**src/rtl/ram_fifo_ctrl_if.sv**
```systemverilog
// Push/pop stream handshakes plus the external simple dual-port RAM bus.
// slave is the controller side, master is the user/RAM side.
interface ram_fifo_ctrl_if #(
    parameter int Width = 18,
    parameter int Depth = 64
);
    localparam int AddrBits = $clog2(Depth);
    localparam int CntBits  = $clog2(Depth + 3);

    logic                in_valid;
    logic                in_ready;
    logic [Width-1:0]    in_data;
    logic                out_valid;
    logic                out_ready;
    logic [Width-1:0]    out_data;
    logic [CntBits-1:0]  count;
    logic                ram_wr_en;
    logic [AddrBits-1:0] ram_wr_addr;
    logic [Width-1:0]    ram_wr_data;
    logic [AddrBits-1:0] ram_rd_addr;
    logic [Width-1:0]    ram_rd_data;

    modport slave (
        input  in_valid, in_data, out_ready, ram_rd_data,
        output in_ready, out_valid, out_data, count,
               ram_wr_en, ram_wr_addr, ram_wr_data, ram_rd_addr
    );

    modport master (
        output in_valid, in_data, out_ready, ram_rd_data,
        input  in_ready, out_valid, out_data, count,
               ram_wr_en, ram_wr_addr, ram_wr_data, ram_rd_addr
    );
endinterface

```
**src/rtl/ram_fifo_ctrl.sv**
```systemverilog
// FIFO controller over an external 1-cycle-latency simple dual-port RAM,
// with a 2-entry show-ahead output buffer hiding the read latency.
module ram_fifo_ctrl #(
    parameter int Width = 18,
    parameter int Depth = 64
) (
    input  logic           clk,
    input  logic           rst_n,
    ram_fifo_ctrl_if.slave bus
);
    localparam int AddrBits = $clog2(Depth);
    localparam int CntBits  = $clog2(Depth + 3);
    localparam logic [AddrBits-1:0] LastAddr = AddrBits'(Depth - 1);
    localparam logic [CntBits-1:0]  DepthCnt = CntBits'(Depth);

    typedef enum logic [1:0] {
        BUF_EMPTY = 2'd0,
        BUF_ONE   = 2'd1,
        BUF_TWO   = 2'd2
    } buf_state_e;

    logic [AddrBits-1:0] wr_ptr_q, wr_ptr_d;
    logic [AddrBits-1:0] rd_ptr_q, rd_ptr_d;
    logic [CntBits-1:0]  ram_cnt_q, ram_cnt_d;
    logic                rd_pending_q, rd_pending_d;
    buf_state_e          buf_state_q, buf_state_d;
    logic [Width-1:0]    buf0_q, buf0_d;
    logic [Width-1:0]    buf1_q, buf1_d;

    logic       push;
    logic       pop;
    logic       rd_issue;
    logic [1:0] held;
    logic [2:0] demand;

    assign bus.in_ready    = (ram_cnt_q != DepthCnt);
    assign bus.out_valid   = (buf_state_q != BUF_EMPTY);
    assign bus.out_data    = buf0_q;
    assign bus.ram_wr_en   = push;
    assign bus.ram_wr_addr = wr_ptr_q;
    assign bus.ram_wr_data = bus.in_data;
    assign bus.ram_rd_addr = rd_ptr_q;
    assign bus.count       = ram_cnt_q + CntBits'(rd_pending_q) + CntBits'(held);

    always_comb begin
        held     = buf_state_q;
        push     = bus.in_valid && bus.in_ready;
        pop      = bus.out_valid && bus.out_ready;
        // Words the buffer must still absorb after this edge; keep it <= 2.
        demand   = {1'b0, held} + {2'b0, rd_pending_q} - {2'b0, pop};
        rd_issue = (ram_cnt_q != '0) && (demand <= 3'd1);

        wr_ptr_d = wr_ptr_q;
        if (push) begin
            wr_ptr_d = (wr_ptr_q == LastAddr) ? '0 : wr_ptr_q + 1'b1;
        end
        rd_ptr_d = rd_ptr_q;
        if (rd_issue) begin
            rd_ptr_d = (rd_ptr_q == LastAddr) ? '0 : rd_ptr_q + 1'b1;
        end
        ram_cnt_d    = ram_cnt_q + CntBits'(push) - CntBits'(rd_issue);
        rd_pending_d = rd_issue;

        buf_state_d = buf_state_q;
        buf0_d      = buf0_q;
        buf1_d      = buf1_q;
        case (buf_state_q)
            BUF_EMPTY: begin
                if (rd_pending_q) begin
                    buf0_d      = bus.ram_rd_data;
                    buf_state_d = BUF_ONE;
                end
            end
            BUF_ONE: begin
                if (pop && rd_pending_q) begin
                    buf0_d = bus.ram_rd_data;
                end else if (pop) begin
                    buf_state_d = BUF_EMPTY;
                end else if (rd_pending_q) begin
                    buf1_d      = bus.ram_rd_data;
                    buf_state_d = BUF_TWO;
                end
            end
            BUF_TWO: begin
                // A read is never in flight into a full buffer without a pop.
                if (pop) begin
                    buf0_d = buf1_q;
                    if (rd_pending_q) begin
                        buf1_d = bus.ram_rd_data;
                    end else begin
                        buf_state_d = BUF_ONE;
                    end
                end
            end
            default: buf_state_d = BUF_EMPTY;
        endcase
    end

    always_ff @(posedge clk or negedge rst_n) begin
        if (!rst_n) begin
            wr_ptr_q     <= '0;
            rd_ptr_q     <= '0;
            ram_cnt_q    <= '0;
            rd_pending_q <= 1'b0;
            buf_state_q  <= BUF_EMPTY;
            buf0_q       <= '0;
            buf1_q       <= '0;
        end else begin
            wr_ptr_q     <= wr_ptr_d;
            rd_ptr_q     <= rd_ptr_d;
            ram_cnt_q    <= ram_cnt_d;
            rd_pending_q <= rd_pending_d;
            buf_state_q  <= buf_state_d;
            buf0_q       <= buf0_d;
            buf1_q       <= buf1_d;
        end
    end

    no_rd_wr_collision: assert property (@(posedge clk) disable iff (!rst_n)
        !(bus.ram_wr_en && rd_issue && (bus.ram_wr_addr == bus.ram_rd_addr)));
endmodule
```
**src/flat_wrapper.sv**
```systemverilog
// flat-port wrapper written by rule: the top's interface ports become plain ports
module ram_fifo_ctrl_flat 
#(
    parameter int Width = 18,
    parameter int Depth = 64
)
  (clk, rst_n, bus_in_valid, bus_in_data, bus_out_ready, bus_ram_rd_data, bus_in_ready, bus_out_valid, bus_out_data, bus_count, bus_ram_wr_en, bus_ram_wr_addr, bus_ram_wr_data, bus_ram_rd_addr);
  ram_fifo_ctrl_if #(.Width(Width), .Depth(Depth)) bus_i ();
  input  logic clk;
  input  logic rst_n;
  input wire logic [$bits(bus_i.in_valid)-1:0] bus_in_valid;
  input wire logic [$bits(bus_i.in_data)-1:0] bus_in_data;
  input wire logic [$bits(bus_i.out_ready)-1:0] bus_out_ready;
  input wire logic [$bits(bus_i.ram_rd_data)-1:0] bus_ram_rd_data;
  output wire logic [$bits(bus_i.in_ready)-1:0] bus_in_ready;
  output wire logic [$bits(bus_i.out_valid)-1:0] bus_out_valid;
  output wire logic [$bits(bus_i.out_data)-1:0] bus_out_data;
  output wire logic [$bits(bus_i.count)-1:0] bus_count;
  output wire logic [$bits(bus_i.ram_wr_en)-1:0] bus_ram_wr_en;
  output wire logic [$bits(bus_i.ram_wr_addr)-1:0] bus_ram_wr_addr;
  output wire logic [$bits(bus_i.ram_wr_data)-1:0] bus_ram_wr_data;
  output wire logic [$bits(bus_i.ram_rd_addr)-1:0] bus_ram_rd_addr;
  assign bus_i.in_valid = bus_in_valid;
  assign bus_i.in_data = bus_in_data;
  assign bus_i.out_ready = bus_out_ready;
  assign bus_i.ram_rd_data = bus_ram_rd_data;
  assign bus_in_ready = bus_i.in_ready;
  assign bus_out_valid = bus_i.out_valid;
  assign bus_out_data = bus_i.out_data;
  assign bus_count = bus_i.count;
  assign bus_ram_wr_en = bus_i.ram_wr_en;
  assign bus_ram_wr_addr = bus_i.ram_wr_addr;
  assign bus_ram_wr_data = bus_i.ram_wr_data;
  assign bus_ram_rd_addr = bus_i.ram_rd_addr;
  ram_fifo_ctrl #(.Width(Width), .Depth(Depth)) u_core (.clk(clk), .rst_n(rst_n), .bus(bus_i));
endmodule
```
**config.mk**
```make
export PLATFORM = ihp-sg13g2
export DESIGN_NAME = ram_fifo_ctrl_flat
export DESIGN_NICKNAME = d
export VERILOG_FILES = /design/src/rtl/ram_fifo_ctrl_if.sv /design/src/rtl/ram_fifo_ctrl.sv /design/src/flat_wrapper.sv
export SDC_FILE = /design/constraint.sdc
export NUM_CORES = 1
export LEC_CHECK = 0
export BUFFER_PORTS_ARGS = -buffer_cell sg13g2_buf_2
export CAP_MARGIN = 20
export CORE_ASPECT_RATIO = 0.7
export CORE_MARGIN = 20
export CORE_UTILIZATION = 45
export CTS_CLUSTER_DIAMETER = 30
export CTS_CLUSTER_SIZE = 4
export DETAILED_ROUTE_END_ITERATION = 8
export PLACE_DENSITY = 0.72
export SLEW_MARGIN = 20
export SYNTH_ARGS = -nofsm -noshare
export SYNTH_HDL_FRONTEND = slang
export SYNTH_SLANG_ARGS = --single-unit
```
**constraint.sdc**
```tcl
create_clock -name clk -period 3.05 [get_ports clk]
set_input_delay 0.61 -clock clk [delete_from_list [all_inputs] [get_ports clk]]
set_output_delay 0.61 -clock clk [all_outputs]
set_load 0.05 [all_outputs]
```
==> results of run 1 <==
final cells by class:
class                   instances  area (um^2)  share of cell area (%)
inverters                       6         32.7                   0.534
repair buffers                 83          713                    11.7
clock buffers                  17          392                    6.40
multi-input cells             197         2110                    34.5
flip-flops and latches         58         2840                    46.4
clock inverters                 6         32.7                   0.534
power by group through the flow:
stage,combinational [uW],clock (uW),sequential [uW]
after global placement,1440,0,1740
after CTS,1470,632,1750
after global routing,1560,665,1780
after floorplan,837,0,2010
after detailed placement,1460,0,1750
final,1450,618,1740
flip-flops by register name, summed over array words and instances, names as in the netlist:
signal	cells
u_core.rd_pending_q	1
u_core.bus.out_data	18
u_core.buf1_q	18
u_core.bus.ram_rd_addr	6
u_core.buf_state_q	2
u_core.ram_cnt_q	7
u_core.bus.ram_wr_addr	6
logic make-up after synthesis:
| logic type | Yosys count | share of synthesized area (%) |
|---|---|---|
| muxes | 20 | 6.91 |
| and+or+nand+nor | 93 | 15.5 |
| AOI/OAI and AO/OA | 57 | 10.3 |
| buffers and inverters | 37 | 5.74 |
| DFF | 58 | 54.1 |
| xor gates and xnor gates | 27 | 7.46 |
per-stage QoR:
step	utilization [%]	instance area [um^2]	std cells	hold WS, ns	setup slack, ns
floorplan	-	5250	292	0.288	1.26
global placement	50.9	5700	344	0.269	1.31
detailed placement	50.9	5700	344	0.275	1.27
CTS	54.7	6120	367	0.284	0.924
global route	54.7	6120	367	0.296	0.817
finish	54.7	6120	367	0.279	0.918
metal layers:
layer   wire length [um]  vias to the layer above  GRT usage, %
Metal2              4750                      989          14.0
Metal1                 -                     1164             -
Metal3              4600                       28          10.4
Metal4                76                        0         0.102
Metal5                 0                        -             0
cells in the mapped netlist (all sizes together) (2+ instances only):
cell type / count
mux2: 20
nor3: 5
nor4: 4
and2: 23
inv: 6
buf: 31
a22oi: 4
a21oi: 25
nor2: 12
nand4: 4
dfrbpq: 58
nor2b: 2
xor2: 6
nand3: 5
o21ai: 24
nand2: 31
a21o: 3
nand2b: 4
xnor2: 21
worst paths after layout:
kind / from / slack (ns) / end / depth (start not counted)
max: u_core.buf_state_q[1]$_DFFE_PN0P_ / 0.92 / bus_count[6] / 6
min: u_core.bus.ram_wr_addr[5]$_DFFE_PN0P_ / 0.28 / u_core.bus.ram_wr_addr[5]$_DFFE_PN0P_ / 1
max in group asynchronous: rst_n / 1.79 / u_core.bus.out_data[1]$_DFFE_PN0P_ / 4
min in group asynchronous: rst_n / 0.49 / u_core.bus.ram_rd_addr[1]$_DFFE_PN0P_ / 1
min reg2reg: u_core.bus.ram_wr_addr[5]$_DFFE_PN0P_ / 0.28 / u_core.bus.ram_wr_addr[5]$_DFFE_PN0P_ / 1
max reg2reg: u_core.rd_pending_q$_DFF_PN0_ / 1.58 / u_core.bus.out_data[4]$_DFFE_PN0P_ / 8
placed cells by master, fill, tap and decap left out, drive strengths merged:
master	instances
a21oi	25
and2	23
dfrbpq	58
mux2	20
buf	100
nor4	4
inv	12
nor2	12
nor3	5
xnor2	21
a221oi	1
nor2b	2
a21o	3
nand2b	4
nand3	5
nand4	4
xor2	6
and4	1
nand2	31
a22oi	4
o21ai	24
or4	1
or2	1
==> run summary, run 1 <==
STA classifies the critical path startpoint as a flip-flop. The synthesized area per cell works out to 18.0 um^2. The checks that failed: max-fanout violations. Subtracting the final worst setup slack from the clock period gives 2.13 ns.

Summed over all cells, the static leakage comes to 0.355 uW. The flow inserted 0 tap cells. In this run the vertical extent of the chip is 130 um. Start-to-end type of the worst setup path: reg2out. Routability-driven placement finished with a final weighted congestion of 0.507. In this design, the stage delay of the slowest critical-path cell is 0.25 ns. The logs give 0 for the initial antenna violation count and 332 for the number of nets produced by synthesis.

Number of gates given a new drive strength after cts: 0. STA puts the critical path data arrival time at 1.52 ns. Overall power consumption after layout is estimated at 3810 uW. TritonCTS built the clock tree. Combinational logic is responsible for 38.0% of the overall power. The run gives 0 as the number of setup buffers added after CTS. The number of max-fanout violations in the final report is 1. The total internal power is 2470 uW. Kind of end point of the critical path: an output pin. The count of different cell masters after synthesis came out at 28. For the power spent charging and discharging nets, the log shows 1340 uW.

Along the worst path, the maximum fanout reaches 8. The cell at the root of the clock tree is buf_4. The tools report the maximum count of clock buffers along a single path as 2. The run gives 0 as the final number of max-transition violations. The mean routed wirelength per cell is 25.7 um. The number of placement rows was 23; the number of cells produced by synthesis was 292. The largest individual stage delay along the critical path comes from the cell dfrbpq_1. Counting every sink on the clock net gives 58.

dfrbpq_1 takes more of the synthesized area than any other cell. Clock tree synthesis inserted a total of 17 buffers. In the routed design, unresolved DRC markers number 0.

The cell area that synthesis handed to floorplanning was 0.00525 mm^2. Together, buffers and inverters on the worst path number 2. The total wire length after detailed routing is 9.43 mm, and the initial DRC count is 128. At the pin with the least slew margin, the transition time is 0.330 ns. Across the run, the number of max-cap violations was 0.

Detailed placement ended at an HPWL of 7.12 mm. The total grt overflow was 0. On the final layout, the worst clock skew is 0.00345 ns.

Dividing the detail-routed via count by the number of cells gives 5.94. The maximum clock frequency is 0.469 GHz, and the largest net degree at the start of global routing is 17. The part of the total power dissipated in the clock network is 16.2%. The number of antenna diodes in the final layout is 0. Dividing the final minimum period by the clock period gives 69.9%. The worst pin sits at a relative slew slack of 86.8%. The first detailed-routing pass ran for 4 iterations. The total number of vias was 2181; the number of storage elements in the synthesis netlist was 58.

The later pin in the worst-skew pair is clocked with a latency of 0.33 ns. In this run switching power makes up 35.1% of total power. The logs give 47.0% for the initial core utilization and 2.44 ns for the data required time of the critical path.

For this run, the register share of the synthesized area comes to 54.1%. On the critical path the largest part of the delay comes from buffers and inverters. Ranked by total cell area, the synthesized netlist is headed by dfrbpq_1 54%, mux2_1 6.9%, xnor2_1 5.8%. The most used flip-flop cell after synthesis is dfrbpq_1.

The worst-case IR drop observed on VDD is 11.0 mV. The total negative slack was 0 ns. The total core area was 0.0112 mm^2; the relative area change from synthesis to final layout was 16.6%. Across every metal layer, demand over resource in global routing totals 6.02%.

Of the cells placed in the final design, the portion with a size suffix greater than 1 is 22.1%. The area of the die is 0.0220 mm^2. The via count of the first global-routing pass is 2308. The area fraction of the dominant cell type after synthesis is 54.1%, and the total number of nets in the final design is 403. Dividing total power by cell area gives a power density of 623 mW/mm^2. For the count of endpoints failing hold in the final timing report, the log shows 0. The final count of negative-setup-slack endpoints was 0. CTS clock-pin slew for the worst setup and hold paths: 0.03 ns.

Share of power burned in registers: 45.8%. Setup repair after global routing left no endpoint under its margin. In this run the remaining antenna-violating nets after routing total 0. The count of input and output buffers was 61. The number of buffers inserted by hold repair at cts came out at 0. Traced cell by cell, the critical path runs through buf_1 -> nand2_1 -> a21oi_1 -> nand4_1 -> xnor2_1 -> buf_2. The kind of path behind the tightest hold check is reg2reg. The flow ran to the end, but the final reports show violations. The H-tree was split into 4 levels. The layout has 615 filler cells. The logs give 1 for the Yosys warning count and 14.8 mm for the global-route wire length before repair. In this run the horizontal extent of the chip is 169 um. For the number of ports placed on the die boundary, the log shows 98.
Note: power is estimated with default switching activity, not from simulation.
==> run 2: changes to the inputs <==
--- a/config.mk
+++ b/config.mk
@@ -13,7 +13,7 @@
 export CTS_CLUSTER_DIAMETER = 30
 export CTS_CLUSTER_SIZE = 4
 export DETAILED_ROUTE_END_ITERATION = 8
-export PLACE_DENSITY = 0.72
+export PLACE_DENSITY = 0.75
 export SLEW_MARGIN = 20
 export SYNTH_ARGS = -nofsm -noshare
 export SYNTH_HDL_FRONTEND = slang
==> constraint.sdc (replaced) <==
create_clock -name clk -period 1.92 [get_ports clk]
set_input_delay 0.384 -clock clk [delete_from_list [all_inputs] [get_ports clk]]
set_output_delay 0.384 -clock clk [all_outputs]
set_load 0.05 [all_outputs]
==> run summary, run 2 (synthesis results as in run 1) <==
The sum of Metal3 wire segment lengths after detailed routing is 4.39 mm (was 4.60 mm), and the Metal2 routed wirelength after detailed routing is 4.65 mm (was 4.75 mm). The height of the die is 130 um (unchanged), and the worst path arrival time is 1.39 ns (was 1.52 ns). For the multi-input gate area in the final layout, the log shows 0.00211 mm^2 (about the same). The run gives 98 (unchanged) as the number of ports placed on the die boundary. The x dimension of the die was 169 um (unchanged).

The run gives 14.6 mm (was 14.8 mm) as the global-route wire length before repair. The maximum count of clock buffers along a single path was 2 (unchanged); the total wire length after detailed routing was 9.17 mm (was 9.43 mm). The number of nets with antenna violations after detailed routing is 0 (unchanged), and the area taken by flip-flops and latches is 0.00284 mm^2 (unchanged).

The run gives 23 (unchanged) as the number of placement rows. The run gives 0.33 ns (about the same) as the clock latency reported for the late side of the worst-skew pair. The run finished, with violations left.

The mean routed wirelength per cell works out to 24.6 um (was 25.7 um). The run gives 17 (unchanged) as the number of buffers created by CTS. The start-to-end type of the worst setup path was reg2out (unchanged). The tools report the fill cell total of the finished layout as 618 (was 615). The data required time of the critical path came out at 1.54 ns (was 2.44 ns). Commonest cells after routing, fill and taps aside: 64 x buf_2, 58 x dfrbpq_1, 31 x nand2_1 (was 61 x buf_2, 58 x dfrbpq_1, 31 x nand2_1).

The total number of nets in the final design came out at 409 (was 403). The tools report the number of levels in the clock H-tree as 4 (unchanged). Number of setup buffers added after CTS: 0 (unchanged). The initial core utilization is 47.0% (unchanged).

The number of max-fanout violations in the final report is 1 (unchanged). TritonCTS built the clock tree. The area of the die was 0.0220 mm^2 (unchanged); the final critical path time including I/O delays and setup was 1.77 ns. The clock skew after layout is 0.00207 ns (was 0.00345 ns). The slew at the pin closest to its max-slew limit was 0.363 ns (was 0.330 ns). The highest signal layer in the routed design was Metal5 (was Metal4). The total core area is 0.0112 mm^2 (unchanged). The layout cell share with drive strength beyond 1 works out to 22.8% (was 22.1%). The logs give 2177 (was 2181) for the total number of vias and 0.150 ns (was 0.918 ns) for the smallest setup slack after layout.

The tools report the maximum resistive drop on vdd as 34.8 mV (was 11.0 mV). Largest net degree at the start of global routing: 17 (unchanged). The pre-CTS setup slack was 0.364 ns (was 1.27 ns); the via count of the first global-routing pass was 2354 (was 2308). The worst hold slack was 0.258 ns (was 0.279 ns). The power density over the cells is 984 mW/mm^2 (was 623 mW/mm^2). The kind of path behind the tightest hold check is in2reg (was reg2reg). The logs give 373 (was 367) for the number of cells in the finished layout apart from fillers and 0 (unchanged) for the number of DRC violations after detailed routing. The startpoint type of the worst setup path was a flip-flop (unchanged).

The routability-driven placement congestion ratio is 0.502 (was 0.507). The CTS clock-pin slew for the worst setup and hold paths is 0.03 ns (about the same). The tools report the detailed-routed wire length on Metal4 as 125 um (was 76 um).

The tools report the number of buffers inserted by hold repair at cts as 0 (unchanged). Final number of max-transition violations: 0 (unchanged). The number of diodes added for antenna fixing was 0 (unchanged); the number of max-cap violations was 0 (unchanged). The run gives 0 (unchanged) as the total grt overflow. The most common cell after layout, fill and taps aside is buf_2 (unchanged). Initial DRC count: 67 (was 128).

The cell at the root of the clock tree was buf_4 (unchanged). For the combined global-route utilization of all metal layers, the log shows 5.86% (was 6.02%). The critical-path maximum fanout works out to 6 (was 8). The well tap count is 0 (unchanged), and the number of sinks driven by the clock tree is 58 (unchanged). Violated checks: max-fanout violations (unchanged). Total negative slack: 0 ns (unchanged). Kind of end point of the critical path: an output pin (unchanged). The count of endpoints failing hold in the final timing report is 0 (unchanged). The maximum clock frequency was 0.565 GHz.

The relative area change from synthesis to final layout is 17.6% (was 16.6%). For the relative max-transition margin, the log shows 85.5% (was 86.8%). Total placed cells including tap cells: 350 (was 344). The initial antenna violation count was 0 (unchanged); the final count of negative-setup-slack endpoints was 0 (unchanged). The count of input and output buffers is 61 (unchanged). Setup repair after global routing left no endpoint under its margin.

The leakage dissipation came out at 0.350 uW (was 0.355 uW). The run gives 7.18 mm (was 7.12 mm) as the half-perimeter wire length after detailed placement. The final cycle utilization of the critical path is 92.2%. The mean number of vias per cell is 5.84 (was 5.94), and the number of detailed-routing iterations run before antenna repair is 4 (unchanged).
-- run 2: final cells by class --
cell class                 instances  share of cell area [%]
timing repair buffer              89                    12.3
multi-input combinational        197                    34.2
inverter                           6                   0.529
clock inverter                     6                   0.529
clock buffer                      17                    6.35
sequential                        58                    46.0
-- run 2: stage by stage --
step | instance area [um^2] | total power (uW) | util, %
after floorplan | 5250 | 4530 | -
after global placement | 5740 | 5080 | 51.4
after detailed placement | 5740 | 5150 | 51.4
after CTS | 6170 | 6140 | 55.2
after global routing | 6170 | 6400 | 55.2
final | 6170 | 6080 | 55.2
-- run 2: final timing paths --
kind	start	to	slack (ns)	cells after the start
worst min register to register	u_core.bus.ram_wr_addr[5]$_DFFE_PN0P_	u_core.bus.ram_wr_addr[5]$_DFFE_PN0P_	0.28	1
worst min-delay path	bus_ram_rd_data[16]	u_core.buf1_q[16]$_DFFE_PN0P_	0.26	2
min in group asynchronous	rst_n	u_core.buf1_q[15]$_DFFE_PN0P_	0.30	1
max in group asynchronous	rst_n	u_core.bus.out_data[9]$_DFFE_PN0P_	1.15	3
worst max-delay path	u_core.rd_pending_q$_DFF_PN0_	bus_count[6]	0.15	6
worst max register to register	u_core.buf_state_q[1]$_DFFE_PN0P_	u_core.bus.ram_rd_addr[5]$_DFFE_PN0P_	0.56	6
-- run 2: worst max-delay path, stage by stage (launching register included) --
cell	delay, ns
dfrbpq_1	0.23
a21o_1	0.13
o21ai_1	0.12
a21oi_2	0.16
nand4_1	0.15
xnor2_1	0.12
buf_2	0.14
-- run 2: report_power, final --
| part | total [uW] | internal [uW] | switching [uW] |
|---|---|---|---|
| combinational | 2330 | 827 | 1500 |
| clock | 980 | 635 | 345 |
| sequential | 2770 | 2480 | 283 |
-- run 2: timing repair --
action	4_1_cts	5_1_grt
resized for setup	0	1
hold endpoints to repair	0	0
endpoints found under the setup margin	0	3
-- run 2: per-layer routing --
metal	GRT usage (%)	up-vias
Metal2	13.4	975
Metal1	-	1175
Metal3	10.3	25
Metal5	0	-
Metal4	0.0613	2
